## src/rtl/tff_pkg.sv

```systemverilog
// Shared types and defaults for the toggle-flip-flop count controller.
package tff_pkg;

    localparam int TFF_WIDTH_DEF = 4;

    typedef enum logic [1:0] {
        IDLE = 2'd0,
        RUN  = 2'd1,
        DONE = 2'd2
    } tff_state_t;

endpackage

```

## src/rtl/tff_bank.sv

```systemverilog
// WIDTH-bit bank of toggle flip-flops: each bit flips where T is set.
module tff_bank #(
    parameter int WIDTH = 4
) (
    input  logic             CLK,
    input  logic             RST,
    input  logic [WIDTH-1:0] T,
    output logic [WIDTH-1:0] Q
);

    logic [WIDTH-1:0] r_q;

    always_ff @(posedge CLK or posedge RST) begin
        if (RST) r_q <= '0;
        else     r_q <= r_q ^ T;
    end

    assign Q = r_q;

endmodule

```

## src/rtl/tff_count_ctrl.sv

```systemverilog
// Command-driven counter built on a toggle bank; the FSM only chooses toggle vectors.
// Optional macro TFF_COUNT_CTRL_DOWN_EN adds a dir input for down counting.
module tff_count_ctrl
    import tff_pkg::*;
#(
    parameter int WIDTH = TFF_WIDTH_DEF
) (
    input  logic             CLK,
    input  logic             RST,
    input  logic             start,
    input  logic             stop,
    input  logic             clear,
    input  logic             load,
`ifdef TFF_COUNT_CTRL_DOWN_EN
    input  logic             dir,
`endif
    input  logic [WIDTH-1:0] load_val,
    input  logic [WIDTH-1:0] term_val,
    output logic [WIDTH-1:0] Q,
    output logic [WIDTH-1:0] T_out,
    output logic             busy,
    output logic             done
);

    tff_state_t       r_state, w_state_nxt;
    logic             r_done, w_done_nxt;
    logic [WIDTH-1:0] w_step, w_t;
    logic             w_down;

`ifdef TFF_COUNT_CTRL_DOWN_EN
    assign w_down = dir;
`else
    assign w_down = 1'b0;
`endif

    // Ripple-carry toggle pattern: bit i flips when all lower bits are 1 (up) or 0 (down).
    always_comb begin
        logic carry;
        carry  = 1'b1;
        w_step = '0;
        for (int i = 0; i < WIDTH; i++) begin
            w_step[i] = carry;
            carry     = carry & (w_down ? ~Q[i] : Q[i]);
        end
    end

    always_comb begin
        w_state_nxt = r_state;
        w_done_nxt  = 1'b0;
        w_t         = '0;
        if (clear) begin
            w_t         = Q;
            w_state_nxt = IDLE;
        end else if (load) begin
            w_t         = Q ^ load_val;
            w_state_nxt = IDLE;
        end else begin
            case (r_state)
                IDLE: if (start && !stop) w_state_nxt = RUN;
                RUN: begin
                    if (stop) begin
                        w_state_nxt = IDLE;
                    end else if (Q == term_val) begin
                        w_state_nxt = DONE;
                        w_done_nxt  = 1'b1;
                    end else begin
                        w_t = w_step;
                    end
                end
                DONE: begin
                    if (stop) begin
                        w_state_nxt = IDLE;
                    end else if (start) begin
                        w_t         = Q;
                        w_state_nxt = RUN;
                    end
                end
                default: w_state_nxt = IDLE;
            endcase
        end
    end

    always_ff @(posedge CLK or posedge RST) begin
        if (RST) begin
            r_state <= IDLE;
            r_done  <= 1'b0;
        end else begin
            r_state <= w_state_nxt;
            r_done  <= w_done_nxt;
        end
    end

    // Commands seen during reset must not show up on the toggle vector.
    assign T_out = RST ? '0 : w_t;
    assign busy  = (r_state == RUN);
    assign done  = r_done;

    tff_bank #(.WIDTH(WIDTH)) u_bank (
        .CLK (CLK),
        .RST (RST),
        .T   (T_out),
        .Q   (Q)
    );

endmodule

```

## config.mk

```make
export PLATFORM = asap7
export DESIGN_NAME = tff_count_ctrl
export DESIGN_NICKNAME = d
export VERILOG_FILES = /design/src/rtl/tff_pkg.sv /design/src/rtl/tff_bank.sv /design/src/rtl/tff_count_ctrl.sv
export SDC_FILE = /design/constraint.sdc
export NUM_CORES = 1
export LEC_CHECK = 0
export ABC_AREA = 1
export BUFFER_PORTS_ARGS = -buffer_cell BUFx2_ASAP7_75t_R
export CORE_MARGIN = 1.5
export CORE_UTILIZATION = 47
export CORNER = TC
export CTS_CLUSTER_SIZE = 25
export DETAILED_ROUTE_END_ITERATION = 10
export MAX_ROUTING_LAYER = M5
export PLACE_DENSITY = 0.77
export REMOVE_ABC_BUFFERS = 1
export SYNTH_ARGS = -nofsm -noshare
export SYNTH_HDL_FRONTEND = slang
export SYNTH_SLANG_ARGS = --single-unit
```

## constraint.sdc

```tcl
# times in ps, capacitances in fF
create_clock -name CLK -period 220 [get_ports CLK]
set_input_delay 11 -clock CLK [delete_from_list [all_inputs] [get_ports CLK]]
set_output_delay 11 -clock CLK [all_outputs]
set_load 1 [all_outputs]
```

Word level (Yosys, flattened, before mapping)
Cells that the tools add are included.
{ "totals": {"register_bits": 7, "inputBits": 14, "out_inout_bits": 10, "wordCells": 38} }
{ "classes": {"eq_ne": 6, "muxes": 21, "bitwise": 4, "n_reduce_logical": 4} }
{ "op_table": {"columns": ["cell", "n"], "rows": [
  ["two-way mux 4 bit", 7],
  ["two-way mux 2 bit", 7],
  ["case mux 4 bit (2 select lines)", 1],
  ["XOR 4 bit", 2],
  ["case mux 2 bit (3 select lines)", 1],
  ["two-way mux 1 bit", 5],
  ["!= test 5 x 4 -> 1 bit, second input constant", 1],
  ["!= test 5 bit, second input constant", 1],
  ["== test 4 bit", 1],
  ["!= test 4 bit, second input constant", 1],
  ["AND reduction 3 bit", 1],
  ["AND 1 bit", 2],
  ["== test 2 x 1 -> 1 bit, second input constant", 1],
  ["== test 2 bit, second input constant", 1],
  ["logical NOT 2 bit", 1],
  ["logical AND 1 bit", 1],
  ["logical NOT 1 bit", 1]
]} }

Longest topological paths before layout
Gate-level depths: netlist of the first run.
{ "depth": {"word_depth": 9, "ltp_mapped": 10, "ltp_nobuf": 10} }

Cells and area by module
Synthesis of the first run repeated with hierarchy kept, for this count alone.
{ "unflattened": {"cells_unflattened": 78, "area_unflattened_um2": 9.944} }
{ "modules_own_cells": {"columns": ["mod", "n_inst", "cells_each", "area_each_um2", "seq_area_each_um2"], "rows": [
  ["tff_count_ctrl", 1, 64, 7.465, 1.137],
  ["tff_bank", 1, 14, 2.479, 1.516]
]} }

Least setup slack after synthesis of the first run
No wires, ideal clock.
{ "synth_path": {"kind": "register -> register", "startpoint": "reg u_bank.r_q[2] (netlist: u_bank.Q[2])", "endpoint": "reg r_state[1]", "setup_time_ps": 28.6, "arrival_time_ps": 222.1, "t_required_ps": 191.4, "path_slack_ps": -30.7, "stages_incl_launch_ff": 8, "path_buffers": 0, "synth_period_minus_slack_ps": 250.7, "path_cell_list": "DFFASRHQNx1 -> XNOR2x2 -> NOR2x1 -> AOI21x1 -> AND2x2 -> AOI21x1 -> NAND3x1 -> OAI21x1"} }
{ "synth_via": {"elab_chain_cells": 3} }
{ "synth_rtl": {"columns": ["element", "line_no", "text"], "rows": [
  ["from (decl)", "tff_bank.sv:11", "logic [WIDTH-1:0] r_q;"],
  ["from (signal assigned)", "tff_bank.sv:15", "else r_q <= r_q ^ T;"],
  ["== test 4 bit", "tff_count_ctrl.sv:63", "end else if (Q == term_val) begin"],
  ["!= test 5 x 4 -> 1 bit (no line)", null, null],
  ["AND reduction 3 bit (no line)", null, null],
  ["to (signal assigned)", "tff_count_ctrl.sv:88", "r_state <= w_state_nxt;"],
  ["to (decl)", "tff_count_ctrl.sv:25", "tff_state_t r_state, w_state_nxt;"]
]} }
No other way between the ends.
A chain may end at the register's enable or synchronous reset.

Final worst setup path of the first run
{ "layout_path": {"startpoint": "reg u_bank.r_q[2] (netlist: u_bank.Q[2])", "endpoint": "out T_out[3]"} }
{ "layout_via": {"elab_chain_cells": 7, "elab_cells_between_ends": 8, "cone_classes": "eq/ne: 1; mux: 6; bitwise: 1"} }
{ "layout_rtl": {"columns": ["element", "line_no", "text"], "rows": [
  ["== test 4 bit or AND 1 bit (tied branches)", "tff_count_ctrl.sv:63, tff_count_ctrl.sv:43", null],
  ["two-way mux 4 bit *", "tff_count_ctrl.sv:63", null],
  ["two-way mux 4 bit *", "tff_count_ctrl.sv:61", "if (stop) begin"],
  ["case mux 4 bit (2 select lines) *", "tff_count_ctrl.sv:58", "case (r_state)"],
  ["two-way mux 4 bit *", "tff_count_ctrl.sv:54", "end else if (load) begin"],
  ["two-way mux 4 bit *", "tff_count_ctrl.sv:51", "if (clear) begin"],
  ["two-way mux 4 bit *", "tff_count_ctrl.sv:94", "assign T_out = RST ? '0 : w_t;"],
  ["to (decl)", "tff_count_ctrl.sv:20", "output logic [WIDTH-1:0] T_out,"]
]} }
Every way passes the cells marked *; elsewhere a longest branch is shown, timed or not.

==> key figures, run 1 <==
Logic synthesis
  • Primary FF master, synth: DFFASRHQNx1
  • Synth async-reset ratio: 100%
  • Average size of a mapped cell: 0.122 um2
  • Syn Inst Count: 86
  • Dominant cells by area after synthesis: DFFASRHQNx1, AOI21x1, XNOR2x2, NAND2x1, INVx1
  • Synth area leader: DFFASRHQNx1
  • Library cells used by synthesis: 20
  • Sequential fraction of the synthesis area: 25.3%
  • Top-area cell type share of the netlist area: about a quarter
  • FF+latch count, synth: 7
  • Synth top cells by count: INVx1, NAND2x1, AOI21x1, DFFASRHQNx1, NOR2x1
  • Top-count cell post-synth: INVx1
  • Post-synthesis cell area: 10.5 um2
  • Synth warn: 1

Floorplan
  • Die span in y: 7.72 um
  • Die W: 7.72 um
  • Floorplan row count: 17
  • I/O pin total: 24
  • Total die area: 59.6 um2
  • Initial core utilization: between 40% and 50%
  • Core Area: 21.6 um2

Status
  • Outcome: finished, violations left
  • Failing checks: negative setup slack

Finish
  • Layout cell share with drive strength beyond 1: 52.2%
  • Final design utilization: 70.9%
  • Fillers: 135
  • Post-layout instance area: approximately 15 um2
  • Number of diodes: 0
  • Fin nets: roughly 150
  • Area growth from synthesis to layout: 46.0%

Power and ir drop
  • P_leak: 0.0118 uW
  • Pwr Density: 17,100 nW/um2
  • Peak VDD IR: about 5800 uV

STA
  • Fmax achieved: 3520 MHz
  • Worst-margin pin slew: ~63 ps
  • Fin crit period: 284 ps
  • Max Clock Skew: roughly 2.9 ps
  • Final period utilization: 129%
  • Max-slew violation count: 0
  • Final hold vios: 0
  • Worst rel slew slack: 80.3%
  • Final setup vio count: 11
  • WHS: 4.12 ps
  • Unrepaired setup endpoints after global routing: yes
  • Worst setup margin: -64.1 ps
  • Setup TNS: -497 ps

Critical path
  • CP Capture Point: T_out[3]
  • Crit-path cells: XNOR2x2 -> NOR2x1 -> AOI21x1 -> BUFx3 -> NAND3x1 -> AOI21x1 -> OAI21x1 -> INVx1 -> BUFx3
  • CP Launch Type: flop
  • Critical-path top delay cell: DFFASRHQNx1
  • Top delay family on crit path: flip-flops
  • Crit. Startpoint: u_bank.Q[2]
  • Flop-to-flop setup slack: -49 ps
  • R2r worst-path depth: 9
  • CP Data Arrival Time: approximately 270 ps
  • Critical Path Max Stage Delay: 62 ps
  • CP Depth: 9
  • R2R Path End: u_bank.Q[3]
  • Peak fanout along the critical path: 4
  • FF-to-FF Start: u_bank.Q[2]
  • CP Class: reg -> out
  • Crit path buffers/inverters: 3
  • Crit path capture type: output port
  • Required @ worst endpoint: 209 ps

Clock tree
  • Worst-path clk slew: around 18 ps
  • CTS Buf Count: 3
  • Worst skew pair latency: 39 ps
  • CTS tree: done
  • Max clock buf depth: 2
  • # H-tree levels: 1
  • Num Clock Sinks: 7
  • Clk root buf: BUFx2

Global routing
  • Vias in the first global route: about 850
  • GRT overflow: 0
  • Gr usage total: 6.12%
  • Largest net degree at the start of global routing: 9
  • First-pass GRT wire length: between 300 and 400 um

Placed design
  • Buffers on Ports: 23
  • Place WS: -31.0 ps
  • Cell Area, Placed: ~14 um2
  • GPL Wtd Cong: 0.548
  • Dpl hpwl: between 150 and 200 um

Flow run
  • Max Cap Viol: 0

Drt
  • Total Routed Length: 216 um
  • Vias post-DR: ~860
  • Antenna Violating Nets Remaining: 0
  • Vias/cell: ~5
  • Initial DRC Count: 10
  • Drt wl/cell: 1.27 um
  • Drt first pass iters: 2
  • Drt drc: 0

Worst hold path
  • Min-Delay Path Class: in -> async
[worst register-to-register path: stages, from the launching register on]
cell and delay (ps):
DFFASRHQNx1 64, XNOR2x2 34, NOR2x1 14, AOI21x1 25
BUFx3 28, NAND3x1 11, AOI21x1 14, OAI21x1 13
BUFx3 20, XOR2x2 31
[flip-flops by register name, summed over array words and instances, names as in the netlist]
name and count:
u_bank.Q 4, r_state 2, done 1
[placed cells by master, fill, tap and decap left out, drive strengths merged]
cell type / Yosys / final
AND2: 3 / 3
AND4: 1 / 1
AO21: 2 / 2
AOI21: 8 / 8
BUF: 4 / 48
DFFASRHQN: 7 / 7
INV: 18 / 18
NAND2: 9 / 9
NAND3: 4 / 4
NOR2: 8 / 8
OA21: 5 / 5
OA211: 1 / 1
OAI21: 5 / 5
TIEHI: 1 / 7
XNOR2: 7 / 7
XOR2: 3 / 3
[routing by layer]
layer / routed length (um) / global-route usage (%)
M5: 15 / 2.70
M4: 14 / 1.54
M6: 0 / -
M2: 82 / 9.96
M3: 104 / 8.86
M7: 0 / -
[how the worst min path moves through the flow]
stage / startpoint / end / slack (ps) / cells after the start
after global placement: RST / u_bank.Q[1] / 32 / 2
after floorplan: RST / done / 10 / 1
after CTS: RST / u_bank.Q[1] / 4 / 3
after global routing: RST / u_bank.Q[1] / 4 / 3
final: RST / u_bank.Q[1] / 4 / 3
after detailed placement: RST / u_bank.Q[1] / 32 / 2
[cell type report]
| type | instances | area (um2) | share of cell area, % |
|---|---|---|---|
| tie cells | 7 | 0.306 | 2.00 |
| multi-input cells | 56 | 6.58 | 43.0 |
| repair buffers | 44 | 3.62 | 23.7 |
| well taps | 34 | 0.991 | 6.49 |
| clock buffers | 4 | 0.292 | 1.91 |
| flip-flops and latches | 7 | 2.65 | 17.4 |
| inverters | 18 | 0.846 | 5.53 |
[metrics by stage]
stage | cells | total power, uW
floorplan | 88 | 161
global placement | 154 | 213
detailed placement | 154 | 215
CTS | 168 | 260
global route | 170 | 272
finish | 170 | 261
[what timing repair did]
item                                    4_1_cts  5_1_grt
pin swaps                                    11        5
endpoints found under the setup margin       11       11
gates resized for setup                       7        1
setup buffers                                 9        3
endpoints found under the hold margin         5        0
hold buffers                                  1        0
[report_power, final]
part	internal [uW]	switching, uW
clock	18.3	16.0
sequential	45.2	8.46
combinational	94.8	78.3
total	158	103
[cells by family (layout without fill, tap and decap cells)]
group,Yosys count,in the layout,share of synthesized area (%)
AOI/OAI and AO/OA,21,21,22.1
xor gates and xnor gates,10,10,15.6
buffers and inverters,22,66,12.1
DFF,7,7,25.3
other,1,7,0.418
and+or+nand+nor,25,25,24.4
Power figures use the tool's default switching activity.
==> inputs of run 2 (changes only) <==
--- a/config.mk
+++ b/config.mk
@@ -6,14 +6,15 @@
 export NUM_CORES = 1
 export LEC_CHECK = 0
 export ABC_AREA = 1
+export ABC_CLOCK_PERIOD_IN_PS = 305
 export BUFFER_PORTS_ARGS = -buffer_cell BUFx2_ASAP7_75t_R
 export CORE_MARGIN = 1.5
-export CORE_UTILIZATION = 47
+export CORE_UTILIZATION = 51
 export CORNER = TC
 export CTS_CLUSTER_SIZE = 25
 export DETAILED_ROUTE_END_ITERATION = 10
 export MAX_ROUTING_LAYER = M5
-export PLACE_DENSITY = 0.77
+export PLACE_DENSITY = 0.79
 export REMOVE_ABC_BUFFERS = 1
 export SYNTH_ARGS = -nofsm -noshare
 export SYNTH_HDL_FRONTEND = slang
==> constraint.sdc (replaced) <==
# times in ps, capacitances in fF
create_clock -name CLK -period 305 [get_ports CLK]
set_input_delay 15.25 -clock CLK [delete_from_list [all_inputs] [get_ports CLK]]
set_output_delay 15.25 -clock CLK [all_outputs]
set_load 1 [all_outputs]
==> run 2 against run 1 <==
- the run now ends clean
- clock power shrank 30%
- cell area shrank 8.9%
- via count shrank 8.7%
- non-clock buffer count fell by 14
- sequential share of layout area is 1.7 points higher
- wire length decreased by 7.4%
- first-iteration DRC count is 70% higher
- core utilization increased by 1.1 points
- register-to-register slack improved by 99 ps
==> key figures, run 2 (synthesized netlist as in run 1, its figures left out) <==
Drt
  • Vias/cell: 5.07
  • Drt drc: 0
  • Drt wl/cell: 1.30 um
  • Initial DRC Count: 17
  • Antenna Violating Nets Remaining: 0
  • Total Routed Length: 200 um
  • Drt first pass iters: 2
  • Vias post-DR: 781

STA
  • Final period utilization: 96.6%
  • Worst-margin pin slew: 89.1 ps
  • WHS: approximately 17 ps
  • Worst setup margin: 10.4 ps
  • Max Clock Skew: between 2 and 3 ps
  • Final setup vio count: 0
  • Fin crit period: 295 ps
  • Fmax achieved: between 3000 and 4000 MHz
  • Max-slew violation count: 0
  • Final hold vios: 0
  • Setup TNS: 0 ps
  • Worst rel slew slack: 72.2%

Clock tree
  • CTS Buf Count: 3
  • Max clock buf depth: 2
  • # H-tree levels: 1
  • Num Clock Sinks: 7
  • Worst-path clk slew: 17 ps
  • CTS tree: done
  • Clk root buf: BUFx2
  • Worst skew pair latency: 38 ps

Global routing
  • Largest net degree at the start of global routing: 12
  • First-pass GRT wire length: between 300 and 400 um
  • Vias in the first global route: 782
  • Gr usage total: 5.99%
  • GRT overflow: 0

Finish
  • Fillers: 113
  • Max reg flops: 4
  • Commonest non-fill, non-tap cell in the layout: BUFx2
  • Layout cell share with drive strength beyond 1: 46.7%
  • Number of diodes: 0
  • Area growth from synthesis to layout: 33.0%
  • Post-route insts no fill: about 150
  • Most frequent cells in the layout: BUFx2, INVx1, NAND2x1, AOI21x1
  • Fin nets: 137
  • Storage element area: 2.65 um2
  • Area of the multi-input gates: 6.58 um2

Placed design
  • Inst Count DP: 145
  • Dpl hpwl: around 170 um
  • GPL Wtd Cong: roughly 0.56
  • Place WS: 36.7 ps
  • Buffers on Ports: 23

Worst hold path
  • Min-Delay Path Class: in -> async

Power and ir drop
  • Pwr Density: 12,400 nW/um2
  • Peak VDD IR: 4880 uV
  • P_leak: approximately 0.0096 uW

Floorplan
  • Core Area: 19.4 um2
  • Die span in y: between 7 and 8 um
  • Initial core utilization: 54.1%
  • Die W: approximately 7.5 um
  • Total die area: 56.7 um2
  • Floorplan row count: 16
  • I/O pin total: 24

Flow run
  • Max Cap Viol: 0

Status
  • Outcome: completed

Critical path
  • Critical Path Max Stage Delay: between 70 and 80 ps
  • CP Data Arrival Time: about 280 ps
  • R2r worst-path depth: 10
  • Required @ worst endpoint: slightly below 300 ps
  • CP Launch Type: flop
  • Crit-path cells: INVx2 -> NOR2x2 -> NAND2x2 -> AOI21x1 -> NAND2x1 -> NAND2x1 -> AOI21x1 -> INVx2 -> AND2x2 -> BUFx2
  • Critical-path top delay cell: DFFASRHQNx1
  • Peak fanout along the critical path: 3
  • CP Class: reg -> out
  • Crit path capture type: output port
-- run 2: changes by cell type in the layout (fill, tap and decap cells not counted), sizes merged --
| cell | change |
|---|---|
| BUF | -14 |
-- run 2: timing repair --
action	4_1_cts	5_1_grt
pin swaps	0	2
endpoints found under the setup margin	2	2
setup buffers	2	2
gates resized for setup	0	2
hold buffers	1	0
endpoints found under the hold margin	3	0
-- run 2: layer usage --
layer  vias up  GRT usage, %  wire [um]
M1         323             -          -
M2         405          9.41         85
M3          40          8.16         84
M4          13          2.87         19
M5           0          2.34         10
M6           0             -          0
M7           -             -          0
-- run 2: final cells by class --
cell class	instances	area share (%)
timing repair buffer	30	16.8
inverter	18	5.97
multi-input combinational	56	47.2
clock buffer	4	2.09
tie	7	2.20
sequential	7	19.1
tap	32	6.70
-- run 2: critical path, delay by kind of cell, from the launching register on --
kind / cells / cell delay (ps)
DFF: 1 / 71
AOI/OAI and AO/OA: 2 / 36
and+or+nand+nor: 5 / 82
buffers and inverters: 3 / 51
-- run 2: path summary, 6_finish.rpt --
path / end / slack, ps / start
max in group asynchronous: r_state[0] / 264 / RST
max reg2reg: u_bank.Q[2] / 50 / r_state[1]
min: u_bank.Q[2] / 17 / RST
min reg2reg: r_state[1] / 63 / r_state[1]
min in group CLK: r_state[1] / 17 / start
max: T_out[2] / 10 / r_state[1]
-- run 2: through the flow --
| step | power (uW) | area, um2 | util [%] |
|---|---|---|---|
| final | 172 | 13.9 | 71.9 |
| after global routing | 180 | 13.9 | 71.9 |
| after CTS | 171 | 13.6 | 70.3 |
| after detailed placement | 142 | 13.1 | 67.5 |
| after global placement | 142 | 13.1 | 67.5 |
| after floorplan | 116 | 10.3 | - |
-- run 2: where the power goes --
part	total (uW)	switching, uW	leakage (uW)	internal [uW]
Sequential	38.8	6.22	0.00114	32.6
Combinational	109	52.7	0.00821	56.4
Clock	24.1	10.9	0.000273	13.2
Total	172	69.8	0.00962	102
==> inputs of run 3 (changes only) <==
--- a/config.mk
+++ b/config.mk
@@ -7,14 +7,14 @@
 export LEC_CHECK = 0
 export ABC_AREA = 1
 export ABC_CLOCK_PERIOD_IN_PS = 305
-export BUFFER_PORTS_ARGS = -buffer_cell BUFx2_ASAP7_75t_R
 export CORE_MARGIN = 1.5
-export CORE_UTILIZATION = 51
+export CORE_UTILIZATION = 55
 export CORNER = TC
 export CTS_CLUSTER_SIZE = 25
 export DETAILED_ROUTE_END_ITERATION = 10
+export DONT_BUFFER_PORTS = 1
 export MAX_ROUTING_LAYER = M5
-export PLACE_DENSITY = 0.79
+export PLACE_DENSITY = 0.73
 export REMOVE_ABC_BUFFERS = 1
 export SYNTH_ARGS = -nofsm -noshare
 export SYNTH_HDL_FRONTEND = slang
==> run 3 against run 2 <==
- sequential cell count did not move
- worst setup slack improved by 7.3 ps
- non-clock buffer count fell by 22
- die area fell by 4.4%
- first-iteration DRC count fell by 65%
- critical path type unchanged
- highest routed layer unchanged
==> key figures, run 3 (synthesized netlist as in run 1, its figures left out) <==
STA
  • WHS: 1.43 ps
  • Fin crit period: 287 ps
  • Max Clock Skew: 2.32 ps
  • Final hold vios: 0
  • Unrepaired setup endpoints after global routing: no
  • Worst setup margin: ~18 ps
  • Setup TNS: 0 ps
  • Worst rel slew slack: just over 70%
  • Worst-margin pin slew: 90.0 ps
  • Max-slew violation count: 0
  • Final period utilization: 94.2%
  • Fmax achieved: between 3000 and 4000 MHz
  • Final setup vio count: 0

Critical path
  • CP Class: reg -> out
  • Required @ worst endpoint: 290 ps
  • CP Data Arrival Time: about 270 ps
  • Crit path capture type: output port
  • R2r worst-path depth: 8
  • CP Launch Type: flop
  • Peak fanout along the critical path: 5

Clock tree
  • Cts repair resizes: 0
  • CTS Buf Count: 3
  • Worst skew pair latency: 38 ps
  • Worst-path clk slew: 17 ps
  • CTS tree: done
  • Max clock buf depth: 2
  • # H-tree levels: 1
  • Num Clock Sinks: 7
  • Clk root buf: BUFx2

Drt
  • Initial DRC Count: 6
  • Antenna Violating Nets Remaining: 0
  • Vias post-DR: 704
  • Drt wl/cell: ~1.5 um
  • Total Routed Length: 199 um
  • Drt first pass iters: 2
  • Vias/cell: 5.42
  • Drt drc: 0

Finish
  • Fin nets: 115
  • Area of the multi-input gates: 6.50 um2
  • Layout cell share with drive strength beyond 1: 33.0%
  • Most frequent cells in the layout: INVx1, NAND2x1, AOI21x1
  • Fillers: about 110
  • Final design utilization: 69.3%
  • Max reg flops: 4
  • Area growth from synthesis to layout: 15.7%
  • Number of diodes: 0
  • Storage element area: 2.65 um2
  • Commonest non-fill, non-tap cell in the layout: INVx1

Floorplan
  • Floorplan row count: 15
  • Die span in y: 7.36 um
  • Total die area: 54.2 um2
  • Die W: 7.36 um
  • I/O pin total: 24
  • Core Area: 17.5 um2
  • Initial core utilization: 59.8%

Flow run
  • Max Cap Viol: 0

Worst hold path
  • Min-Delay Path Class: in -> async

Global routing
  • Largest net degree at the start of global routing: 12
  • Vias in the first global route: 649
  • GRT overflow: 0
  • GR Layer Usage M4: 3.22%
  • Busiest layer in global routing: M2
  • Grt M2 use: 10.2%
  • Global routing usage on M3: 8.05%
  • First-pass GRT wire length: 312 um
  • Gr usage total: just over 6%

Power and ir drop
  • Pwr Density: between 10,000 and 15,000 nW/um2
  • P_leak: roughly 0.0076 uW
  • Peak VDD IR: about 3200 uV

Placed design
  • Place WS: about 40 ps
  • Dpl hpwl: 165 um
  • GPL Wtd Cong: about 0.56
  • Buffers on Ports: 0

Status
  • Outcome: completed
==> run 3: cell types whose count changed in the layout (fill, tap and decap cells not counted), sizes merged <==
cell / delta
BUF: -22
==> run 3: cell type report <==
| class | count | share of cell area (%) |
|---|---|---|
| timing repair buffer | 8 | 5.42 |
| inverter | 18 | 6.86 |
| tap | 30 | 7.22 |
| tie | 7 | 2.53 |
| sequential | 7 | 21.9 |
| multi-input combinational | 56 | 53.7 |
| clock buffer | 4 | 2.41 |
==> run 3: layer usage <==
layer	vias up	routed length (um)
M6	0	0
M4	7	28
M2	376	83
M1	280	-
M3	41	80
M7	-	0
M5	0	7
==> run 3: final timing paths <==
| kind | startpoint | endpoint | slack, ps |
|---|---|---|---|
| worst max-delay path | r_state[1] | T_out[1] | 18 |
| worst min-delay path | RST | u_bank.Q[1] | 1 |
| worst max register to register | r_state[1] | r_state[1] | 56 |
| worst min register to register | r_state[1] | r_state[1] | 62 |
| max in group asynchronous | RST | u_bank.Q[0] | 280 |
| min in group CLK | clear | done | 2 |
==> run 3: report_power, final <==
group | internal, uW | leakage, uW | total, uW | switching, uW
registers | 32.6 | 0.00114 | 39.6 | 6.96
clock network | 13.2 | 0.000273 | 24.1 | 10.8
logic | 48.3 | 0.00614 | 97.2 | 48.9
total | 94.1 | 0.00756 | 161 | 66.7
==> run 3: worst max-delay path: stages, from the launching register on <==
cell and delay, ps:
DFFASRHQNx1 71, INVx2 19, NOR2x2 14, NAND2x1 19, AOI21x1 25, NAND2x1 19
NAND2x1 12, AOI21x1 19, INVx2 13, AND2x2 22
==> run 3: timing repair <==
item,4_1_cts,5_1_grt
hold endpoints to repair,12,0
setup endpoints to repair,0,2
hold buffers,3,0
setup buffers,0,4
==> run 3: through the flow <==
| step | cells | area [um2] | total power [uW] |
|---|---|---|---|
| after global placement | 119 | 11.3 | 125 |
| after CTS | 126 | 11.8 | 151 |
| after global routing | 130 | 12.1 | 168 |
| final | 130 | 12.1 | 161 |
| after detailed placement | 119 | 11.3 | 126 |
| after floorplan | 88 | 10.3 | 116 |
